**config.mk**
```make
export PLATFORM = asap7
export DESIGN_NAME = fp_norm_round
export DESIGN_NICKNAME = d
export VERILOG_FILES = /design/src/rtl/fp_pkg.sv /design/src/rtl/fp_lzc.sv /design/src/rtl/fp_norm_round.sv
export SDC_FILE = /design/constraint.sdc
export NUM_CORES = 1
export LEC_CHECK = 0
export BUFFER_PORTS_ARGS = -buffer_cell BUFx2_ASAP7_75t_R
export CAP_MARGIN = 10
export CORE_AREA = 1.2 1.2 13.4 14.8
export CORNER = TC
export CTS_BUF_LIST = BUFx4_ASAP7_75t_R
export CTS_CLUSTER_DIAMETER = 20
export CTS_CLUSTER_SIZE = 16
export DETAILED_ROUTE_END_ITERATION = 16
export DIE_AREA = 0 0 14.6 16
export PLACE_DENSITY = 0.82
export SKIP_LAST_GASP = 1
export SLEW_MARGIN = 30
export SYNTH_ARGS = -nofsm -noshare
export SYNTH_HDL_FRONTEND = slang
export SYNTH_SLANG_ARGS = --single-unit
```
**constraint.sdc**
```tcl
# times in ps, capacitances in fF
create_clock -name clk -period 730 [get_ports clk]
set_input_delay 146 -clock clk [delete_from_list [all_inputs] [get_ports clk]]
set_output_delay 146 -clock clk [all_outputs]
set_load 2 [all_outputs]
```
**src/rtl/fp_pkg.sv**
```systemverilog
// Shared types and constants for the FP add/sub normalise/round back end.
// norm_t is the register between the normalise and round/pack stages.
package fp_pkg;

    localparam int EXP_W   = 8;
    localparam int MAN_W   = 23;
    localparam int BIAS    = 127;
    localparam int EXP_MAX = 255;
    localparam int SIG_W   = 27;
    // Two extra bits so exp_in+1 and exp_in-LZC never wrap
    localparam int EXPS_W  = EXP_W + 2;

    typedef struct packed {
        logic             sign;
        logic [EXP_W-1:0] exp;
        logic [MAN_W-1:0] frac;
    } fp32_t;

    typedef struct packed {
        logic [SIG_W-1:0]  sig;
        logic              sticky;
        logic [EXPS_W-1:0] exp;
        logic              sign;
        logic              zero;
    } norm_t;

    function automatic fp32_t fp_inf(input logic sign);
        fp32_t f;
        f.sign = sign;
        f.exp  = '1;
        f.frac = '0;
        return f;
    endfunction

    function automatic fp32_t fp_zero(input logic sign);
        fp32_t f;
        f.sign = sign;
        f.exp  = '0;
        f.frac = '0;
        return f;
    endfunction

endpackage

```
**src/rtl/fp_lzc.sv**
```systemverilog
// Combinational leading-zero counter; an all-zero input returns WIDTH.
module fp_lzc #(
    parameter int WIDTH = 27,
    parameter int CNT_W = $clog2(WIDTH) + 1
) (
    input  logic [WIDTH-1:0] i_data,
    output logic [CNT_W-1:0] o_cnt
);

    // Ascending scan: the last hit is the most significant set bit
    always_comb begin
        o_cnt = CNT_W'(WIDTH);
        for (int i = 0; i < WIDTH; i++) begin
            if (i_data[i]) begin
                o_cnt = CNT_W'(WIDTH - 1 - i);
            end
        end
    end

endmodule

```
**src/rtl/fp_norm_round.sv**
```systemverilog
// Normalise (carry right-shift or LZC left-shift), round-to-nearest-even and
// pack IEEE-754 single; two-stage valid/ready pipeline.
module fp_norm_round #(
    parameter int WIDTH = 27,
    parameter int EXP_W = 8
) (
    input  logic             clk,
    input  logic             rst_n,
    input  logic             i_in_valid,
    output logic             o_in_ready,
    input  logic [WIDTH-1:0] i_res,
    input  logic             i_carry,
    input  logic             i_eop,
    input  logic             i_sign_sub,
    input  logic             i_sign_in,
    input  logic [EXP_W-1:0] i_exp_in,
    output logic             o_out_valid,
    input  logic             i_out_ready,
    output logic [31:0]      o_result,
    output logic             o_ovf,
    output logic             o_unf
);
    import fp_pkg::*;

    localparam int LZ_W = $clog2(WIDTH) + 1;
    localparam logic signed [EXPS_W-1:0] EXP_MAX_S = EXPS_W'(EXP_MAX);
    localparam logic signed [EXPS_W-1:0] EXP_ONE_S = EXPS_W'(1);

    logic                     r_s1_v;
    norm_t                    r_s1;
    logic                     r_s2_v;
    fp32_t                    r_result;
    logic                     r_ovf;
    logic                     r_unf;

    logic                     w_s1_en;
    logic                     w_s2_en;
    logic                     w_carry_norm;
    logic [LZ_W-1:0]          w_lz;
    logic signed [EXPS_W-1:0] w_exp_in_s;
    logic signed [EXPS_W-1:0] w_lz_s;
    norm_t                    w_norm;

    logic                     w_g;
    logic                     w_r;
    logic                     w_s;
    logic                     w_l;
    logic                     w_round_up;
    logic                     w_rnd_co;
    logic [MAN_W:0]           w_frac24;
    logic signed [EXPS_W-1:0] w_exp;
    logic signed [EXPS_W-1:0] w_exp_r;
    fp32_t                    w_res;
    logic                     w_ovf;
    logic                     w_unf;

    assign w_s2_en     = !r_s2_v || i_out_ready;
    assign w_s1_en     = !r_s1_v || w_s2_en;
    assign o_in_ready  = w_s1_en;
    assign o_out_valid = r_s2_v;
    assign o_result    = r_result;
    assign o_ovf       = r_ovf;
    assign o_unf       = r_unf;

    // ---------------- stage 1: normalise ----------------
    assign w_carry_norm = i_carry && !i_eop;
    assign w_exp_in_s   = EXPS_W'(i_exp_in);
    assign w_lz_s       = EXPS_W'(w_lz);

    fp_lzc #(
        .WIDTH (WIDTH),
        .CNT_W (LZ_W)
    ) u_lzc (
        .i_data (i_res),
        .o_cnt  (w_lz)
    );

    always_comb begin
        w_norm      = '0;
        w_norm.sign = i_sign_in ^ (i_eop & i_sign_sub);
        if (w_carry_norm) begin
            w_norm.sig    = {1'b1, i_res[WIDTH-1:1]};
            w_norm.sticky = i_res[0];
            w_norm.exp    = w_exp_in_s + EXP_ONE_S;
        end else begin
            w_norm.sig  = i_res << w_lz;
            w_norm.exp  = w_exp_in_s - w_lz_s;
            w_norm.zero = (i_res == '0);
        end
    end

    // ---------------- stage 2: round and pack ----------------
    assign w_exp      = r_s1.exp;
    assign w_l        = r_s1.sig[3];
    assign w_g        = r_s1.sig[2];
    assign w_r        = r_s1.sig[1];
    assign w_s        = r_s1.sig[0] | r_s1.sticky;
    assign w_round_up = w_g & (w_r | w_s | w_l);

    // On carry-out frac24 wraps to zero, which is exactly the required fraction
    assign {w_rnd_co, w_frac24} = {1'b0, r_s1.sig[WIDTH-1:3]} + {{(MAN_W+1){1'b0}}, w_round_up};
    assign w_exp_r = w_rnd_co ? (w_exp + EXP_ONE_S) : w_exp;

    always_comb begin
        w_res = '0;
        w_ovf = 1'b0;
        w_unf = 1'b0;
        if (r_s1.zero) begin
            w_res = '0;
        end else if (w_exp[EXPS_W-1] || (w_exp == '0)) begin
            w_res = fp_zero(r_s1.sign);
            w_unf = 1'b1;
        end else if (w_exp_r >= EXP_MAX_S) begin
            w_res = fp_inf(r_s1.sign);
            w_ovf = 1'b1;
        end else begin
            w_res.sign = r_s1.sign;
            w_res.exp  = w_exp_r[EXP_W-1:0];
            w_res.frac = w_frac24[MAN_W-1:0];
        end
    end

    always_ff @(posedge clk or negedge rst_n) begin
        if (!rst_n) begin
            r_s1_v   <= 1'b0;
            r_s1     <= '0;
            r_s2_v   <= 1'b0;
            r_result <= '0;
            r_ovf    <= 1'b0;
            r_unf    <= 1'b0;
        end else begin
            if (w_s1_en) begin
                r_s1_v <= i_in_valid;
                if (i_in_valid) begin
                    r_s1 <= w_norm;
                end
            end
            if (w_s2_en) begin
                r_s2_v <= r_s1_v;
                if (r_s1_v) begin
                    r_result <= w_res;
                    r_ovf    <= w_ovf;
                    r_unf    <= w_unf;
                end
            end
        end
    end

endmodule

```
==> results of run 1 <==
[layout make-up]
class                      instances  area (sq um)  area share (%)
timing repair buffer              88         7.144           6.647
tie                               76         3.324           3.093
sequential                        76         28.81           26.80
multi-input combinational        544         60.00           55.82
tap                               98         2.858           2.659
clock buffer                       9        0.9185          0.8546
inverter                          87         3.805           3.540
clock inverter                     7        0.6269          0.5833
[kinds of logic after synthesis]
family,Yosys count,share of synthesized area (%)
AND/OR/NAND/NOR,230,21.55
buffers and inverters,142,8.084
flip-flops,76,29.80
XOR/XNOR,15,2.489
adder cells (fa/ha/maj),3,0.4827
other,1,0.04525
AO/OA/AOI/OAI,296,37.54
[where the power goes]
group | total, mW | switching [mW] | internal (mW)
clock | 0.0738 | 0.0466 | 0.0272
sequential | 0.155 | 0.0204 | 0.135
combinational | 0.166 | 0.0875 | 0.0788
[final timing paths]
check / from / endpoint
max in group asynchronous: rst_n / o_result[2]
min in group asynchronous: rst_n / o_result[26]
setup reg to reg: r_s1[17] / o_result[10]
setup / recovery: r_s1[17] / o_result[10]
hold / removal: o_result[31] / o_result[31]
hold reg to reg: o_result[31] / o_result[31]
[sequential cells by signal, indices dropped and copies added (netlist names)]
register	count
o_out_valid	1
o_ovf	1
o_result	32
o_unf	1
r_s1	30
r_s1_v	1
w_exp	10
[metrics by stage]
stage | area, sq um | hold slack (ps) | utilization (%) | instances
after floorplan | 99.95 | 54.52 | - | 838
after global placement | 105.0 | 56.62 | 65.32 | 965
after detailed placement | 105.0 | 57.15 | 65.32 | 965
after CTS | 106.6 | 56.05 | 66.29 | 981
after global routing | 107.5 | 56.84 | 66.87 | 985
final | 107.5 | 55.81 | 66.87 | 985
[metal layers]
layer / global-route usage, % / up-vias / part of all wire, %
M7: 0 / - / 0
M6: 0 / 0 / 0
M5: 3.521 / 0 / 3.6
M4: 2.495 / 76 / 14
M3: 23.20 / 690 / 51
M2: 25.12 / 4220 / 32
M1: - / 2947 / -
[layout by cell type, fill, tap and decap left out, drive strengths merged, types with 9 or more instances in the layout]
| cell | count |
|---|---|
| OR3 | 38 |
| AO21 | 58 |
| TIEHI | 76 |
| OA211 | 47 |
| NOR2 | 20 |
| AOI211 | 9 |
| INV | 94 |
| OA21 | 38 |
| AND3 | 30 |
| AO22 | 11 |
| AND2 | 34 |
| DFFASRHQN | 76 |
| AO211 | 9 |
| OAI21 | 27 |
| OR4 | 14 |
| AO221 | 29 |
| OR2 | 29 |
| NAND2 | 51 |
| AOI21 | 20 |
| AO32 | 25 |
| XOR2 | 9 |
| BUF | 97 |
[worst register-to-register path: cells and delay by family (launching register included)]
kind             cells  stage delay, ps
AND/OR/NAND/NOR      7             399
flip-flops           1              78
AO/OA/AOI/OAI        2              82
==> summary.txt, run 1 <==
PLACE
--------------------------------------------------------------------------------------
Weighted congestion reported at the end of routability-driven placement .       0.6146
HPWL after DPL .......................................................... 1709 microns
Total of buffers placed on input and output ports .......................           78
Setup WS pre-CTS ........................................................     128.0 ps

GLOBAL ROUTE
--------------------------------------------------------------------------------------
Final global-route overflow total .......................................            0
Total GRT Usage .........................................................       11.19%
First-pass GRT wire length .............................................. 3472 microns
Number of global-route vias before repair ...............................        7,075
Largest net degree at the start of global routing .......................           77

LOGIC SYNTHESIS
--------------------------------------------------------------------------------------
Proportion of synthesized chip area in sequential cells .................       29.80%
Top cell type by total area after synthesis ............................. DFFASRHQNx1_ASAP7_75t_R
Most used standard cell by instance count after synthesis ............... INVx1_ASAP7_75t_R
Cell area after synthesis ...............................................  96.67 sq um
Async set-reset flop share out of synthesis .............................       100.0%
Number of warnings printed during yosys synthesis .......................            1
Most frequent cells after synthesis ..................................... INVx1_ASAP7_75t_R, DFFASRHQNx1_ASAP7_75t_R, AO21x1_ASAP7_75t_R
Count of distinct cell types in the synthesized netlist .................           38
Dominant register cell in the synthesized netlist ....................... DFFASRHQNx1_ASAP7_75t_R
Number of instances in the synthesized netlist ..........................          763
Flops & latches, synth ..................................................           76
Most area-consuming cells after synthesis ............................... DFFASRHQNx1_ASAP7_75t_R, OA211x2_ASAP7_75t_R, AO21x1_ASAP7_75t_R
Area share of the largest cell type after synthesis .....................       29.80%
Synth Area per Inst ..................................................... 0.1267 sq um

STA
--------------------------------------------------------------------------------------
Slew of the pin with the lowest slew margin .............................     201.4 ps
Fin. Hold Viols .........................................................            0
Final Max Slew Viols ....................................................            0
Setup repair after global routing missed its margin .....................        false
Fin crit period .........................................................     576.4 ps
Setup-violating endpoint count in the final report ......................            0
Peak Freq ...............................................................     1735 MHz
Final cycle utilization of the critical path ............................       78.95%
Setup skew after layout .................................................     4.696 ps
Setup slack after layout ................................................     153.6 ps
Headroom to the max-slew limit ..........................................       37.08%
Total negative setup slack ..............................................         0 ps

DRT
--------------------------------------------------------------------------------------
Number of iterations in the first detailed-routing pass .................            4
Via count normalized by instance count ..................................        8.054
DRC marker count from the first detailed-route iteration ................          315
Total M4 wirelength after detailed routing ..............................  302 microns
Routed wire per std cell ................................................ 2.250 microns
M3 Routed Length ........................................................ 1127 microns
Routed vias .............................................................        7,933
DRC viols ...............................................................            0
Routed M2 length ........................................................  705 microns
Final wirelength ........................................................ 2216 microns
Final ANT Viol Nets .....................................................            0

CTS
--------------------------------------------------------------------------------------
Clock buffer depth ......................................................            2
CTS tree ................................................................        built
Clock Latency Late Sink .................................................        64 ps
TritonCTS Sinks .........................................................           76
Num CTS Buffers .........................................................            9
Setup bufs post-CTS .....................................................            0
Maximum level of the CTS H-tree .........................................            3
Total of cells resized after clock tree synthesis .......................            0
Clock slew at the register clock pins of the worst setup and hold paths .        26 ps
Number of buffers inserted for hold repair after clock tree synthesis ...            0
Clock root buffer ....................................................... BUFx4_ASAP7_75t_R

LAYOUT
--------------------------------------------------------------------------------------
Nets ....................................................................          926
P&R area growth vs syn ..................................................       11.19%
Fraction of final layout cells with drive strength greater than 1 .......       32.69%
Filler Cells Inserted ...................................................          857
Antenna diode instance count ............................................            0

JOB
--------------------------------------------------------------------------------------
Number of max-cap violations ............................................            0

SETUP PATH
--------------------------------------------------------------------------------------
Largest stage delay on the critical path ................................        78 ps
Data arrival time of the critical path ..................................       622 ps
Top delay family on crit path ........................................... simple AND/OR/NAND/NOR gates
Depth of the worst register-to-register path ............................            9
Crit path required time .................................................       775 ps
Startpoint type of the worst setup path .................................    flip-flop
Cell with the biggest individual delay on the critical path ............. DFFASRHQNx1_ASAP7_75t_R
Critical-path maximum fanout ............................................           23
Top cell by count, worst path ........................................... OR4x1_ASAP7_75t_R
FF-to-FF setup slack ....................................................       154 ps
Critical path capture point type ........................................    flip-flop
Chain of cells forming the critical path ................................ OR5x1 -> OR5x1 -> OR4x1 -> OR4x1 -> OR4x1 -> OR2x2 -> OA211x2 -> NOR2x1 -> AO32x1
Worst path buffer plus inverter count ...................................            0
Critical path class .....................................................   reg -> reg
Logic depth of the worst setup path including buffers ...................            9

FLOORPLAN
--------------------------------------------------------------------------------------
Die W ................................................................... 14.60 microns
Boundary Pins ...........................................................           79
Std-Cell Core Area ......................................................  160.7 sq um
Initial Util ............................................................       60.14%
Standard-cell row count .................................................           49
Area enclosed by the die boundary .......................................  233.6 sq um
Y dimension of the die ..................................................   16 microns

OUTCOME
--------------------------------------------------------------------------------------
Outcome ................................................................. complete, no violations

MIN PATH
--------------------------------------------------------------------------------------
Cells on Worst Hold Path ................................................            1
Hold crit path type .....................................................   reg -> reg

POWER
--------------------------------------------------------------------------------------
Leakage .................................................................     72.01 nW
Power, Total ............................................................     395.2 uW
Power per cell area ..................................................... 3677 mW/mm^2
VDD IR-drop max .........................................................   0.001101 V

Note: power is estimated with default switching activity, not from simulation.
==> run 2: changes to the inputs <==
==> constraint.sdc (replaced) <==
# times in ps, capacitances in fF
create_clock -name clk -period 600 [get_ports clk]
set_input_delay 120 -clock clk [delete_from_list [all_inputs] [get_ports clk]]
set_output_delay 120 -clock clk [all_outputs]
set_load 2 [all_outputs]
==> run 2 against run 1 <==
  * Die area unchanged
  * Register-to-register slack worse by 110 ps
  * Sequential power up 22%
  * Clock power up 15%
  * Global-route usage up 0.12 points
  * Core utilization down 0.16 points
  * Clock-buffer cell count unchanged
  * Combinational power up 21%
==> summary.txt, run 2 (synthesized netlist as in run 1, its figures left out) <==
FLOORPLAN
--------------------------------------------------------------------------------------
Boundary Pins ...........................................................           79   unchanged
Die W ................................................................... 14.60 microns   unchanged
Std-Cell Core Area ......................................................  160.7 sq um   unchanged
Initial Util ............................................................       60.14%   unchanged
Y dimension of the die ..................................................   16 microns   unchanged
Standard-cell row count .................................................           49   unchanged
Area enclosed by the die boundary .......................................  233.6 sq um   unchanged

POWER
--------------------------------------------------------------------------------------
VDD IR-drop max .........................................................   0.001197 V   +8.8%
Logic gate share of total power .........................................        42.4%   +0.3 points
Switching Power .........................................................     184.0 uW   +19%
Power share of the sequential group .....................................        39.7%   +0.5 points
Switching part of the total .............................................       38.76%   -0.33 points
Power, Total ............................................................     474.7 uW   +20%
Power per cell area ..................................................... 4428 mW/mm^2   +20%
Design internal power ...................................................     290.7 uW   +21%
Leakage .................................................................     71.68 nW   -0.46%
Clock group share of total power ........................................        17.9%   -0.8 points

GLOBAL ROUTE
--------------------------------------------------------------------------------------
First-pass GRT wire length .............................................. 3522 microns   +1.4%
Number of global-route vias before repair ...............................        7,157   +1.2%
Largest net degree at the start of global routing .......................           40   -48%
Final global-route overflow total .......................................            0   unchanged
Total GRT Usage .........................................................       11.31%   +0.12 points

CTS
--------------------------------------------------------------------------------------
Num CTS Buffers .........................................................            9   unchanged
Clock buffer depth ......................................................            2   unchanged
TritonCTS Sinks .........................................................           76   unchanged
Maximum level of the CTS H-tree .........................................            3   unchanged
Clock root buffer ....................................................... BUFx4_ASAP7_75t_R
CTS tree ................................................................        built
Setup bufs post-CTS .....................................................            0   unchanged
Number of buffers inserted for hold repair after clock tree synthesis ...            0   unchanged
Clock Latency Late Sink .................................................        63 ps   about the same
Clock slew at the register clock pins of the worst setup and hold paths .        23 ps   -3 ps
Total of cells resized after clock tree synthesis .......................            0   unchanged

SETUP PATH
--------------------------------------------------------------------------------------
Data arrival time of the critical path ..................................       604 ps   -18 ps
Startpoint type of the worst setup path .................................    flip-flop
Top cell by count, worst path ........................................... OR4x1_ASAP7_75t_R
Depth of the worst register-to-register path ............................           10   +1
Startpoint of the worst setup timing path ...............................     r_s1[17]
Critical path capture point type ........................................    flip-flop
Critical path class .....................................................   reg -> reg
Largest stage delay on the critical path ................................        78 ps   about the same
Cell with the biggest individual delay on the critical path ............. DFFASRHQNx1_ASAP7_75t_R
R2r startpoint ..........................................................     r_s1[17]
Top delay family on crit path ........................................... simple AND/OR/NAND/NOR gates
Chain of cells forming the critical path ................................ OR5x1 -> OR5x1 -> OR4x1 -> OR4x1 -> OR4x1 -> OR3x1 -> OR3x1 -> OR2x2 -> XOR2x2 -> AO221x1
Critical-path maximum fanout ............................................            5   -78%
Worst path buffer plus inverter count ...................................            0   unchanged
Logic depth of the worst setup path including buffers ...................           10   +1
Crit path required time .................................................       645 ps   -130 ps

DRT
--------------------------------------------------------------------------------------
Routed vias .............................................................        8,064   +1.7%
Final wirelength ........................................................ 2224 microns   +0.36%
Via count normalized by instance count ..................................        8.154   +1.2%
Final ANT Viol Nets .....................................................            0   unchanged
DRC marker count from the first detailed-route iteration ................          206   -35%
Number of iterations in the first detailed-routing pass .................            4   unchanged
Routed wire per std cell ................................................ 2.249 microns   about the same
DRC viols ...............................................................            0   unchanged

LAYOUT
--------------------------------------------------------------------------------------
Fraction of final layout cells with drive strength greater than 1 .......       33.11%   +0.41 points
Most frequent cells in the layout ....................................... INVx1_ASAP7_75t_R, BUFx2_ASAP7_75t_R, DFFASRHQNx1_ASAP7_75t_R, TIEHIx1_ASAP7_75t_R, AO21x1_ASAP7_75t_R
P&R area growth vs syn ..................................................       10.92%
Filler Cells Inserted ...................................................          851   -0.70%
Area used by sequential logic in the layout .............................  28.81 sq um   unchanged
Total area of multi-input combinational cells ...........................  60.00 sq um   unchanged
Commonest non-fill, non-tap cell in the layout .......................... INVx1_ASAP7_75t_R
Antenna diode instance count ............................................            0   unchanged
Max reg flops ...........................................................           32   unchanged
Nets ....................................................................          930   +0.43%

MIN PATH
--------------------------------------------------------------------------------------
Hold crit path type .....................................................   reg -> reg
Worst Min Path Start ....................................................     r_s1[12]
Cells on Worst Hold Path ................................................            1   unchanged

PLACE
--------------------------------------------------------------------------------------
Setup WS pre-CTS ........................................................     42.91 ps   -85.07 ps
HPWL after DPL .......................................................... 1746 microns   +2.1%
Weighted congestion reported at the end of routability-driven placement .       0.6182   +0.59%
Total of buffers placed on input and output ports .......................           78   unchanged

STA
--------------------------------------------------------------------------------------
Final Max Slew Viols ....................................................            0   unchanged
Headroom to the max-slew limit ..........................................       39.64%   +2.6 points
Total negative setup slack ..............................................         0 ps   unchanged
Final cycle utilization of the critical path ............................       93.17%   +14 points
Fin crit period .........................................................     559.0 ps   -17.33 ps
Setup-violating endpoint count in the final report ......................            0   unchanged
Setup repair after global routing missed its margin .....................        false
Peak Freq ...............................................................     1789 MHz   +3.1%
Setup slack after layout ................................................     40.97 ps   -112.7 ps
Slew of the pin with the lowest slew margin .............................     193.2 ps   -8.203 ps
Setup skew after layout .................................................     4.505 ps   -0.1907 ps
Fin. Hold Viols .........................................................            0   unchanged

JOB
--------------------------------------------------------------------------------------
Number of max-cap violations ............................................            0   unchanged

OUTCOME
--------------------------------------------------------------------------------------
Outcome ................................................................. complete, no violations

==> run 2: cell count changes in the layout (fill, tap and decap cells not counted), sizes merged <==
cell | before | now
BUF | 97 | 101
==> run 2: power groups by stage <==
stage	sequential (mW)	combinational (mW)	clock, mW
final	0.189	0.201	0.0848
after detailed placement	0.192	0.201	0
after global routing	0.191	0.211	0.0893
after CTS	0.189	0.201	0.0850
after floorplan	0.189	0.157	0
after global placement	0.191	0.198	0
==> run 2: per-stage QoR <==
step,instances,hold WS (ps),instance area [sq um],util (%)
after floorplan,838,54.52,99.96,-
after global placement,973,56.45,105.8,65.81
after detailed placement,973,57.54,105.8,65.81
after CTS,989,56.70,107.2,66.70
after global routing,989,57.54,107.2,66.70
final,989,55.84,107.2,66.70
==> run 2: final timing paths <==
kind | to | slack [ps]
max in group asynchronous | r_s1[15] | 387
min in group asynchronous | o_result[27] | 81
worst min register to register | r_s1[12] | 56
worst min-delay path | r_s1[12] | 56
worst max register to register | o_result[29] | 41
worst max-delay path | o_result[29] | 41
==> run 2: per-layer routing <==
metal	up-vias	wire length (microns)	global-route usage, %
M2	4358	740	25.92
M6	0	0	0
M3	671	1105	22.93
M1	2955	-	-
M5	0	98	3.901
M4	80	279	2.308
M7	-	0	0
==> run 2: layout make-up <==
class / count / area share [%]
Tap cell: 98 / 2.665
Multi-Input combinational cell: 544 / 55.96
Clock inverter: 7 / 0.4895
Sequential cell: 76 / 26.87
Inverter: 87 / 3.563
Timing Repair Buffer: 92 / 6.500
Clock buffer: 9 / 0.8567
Tie cell: 76 / 3.100
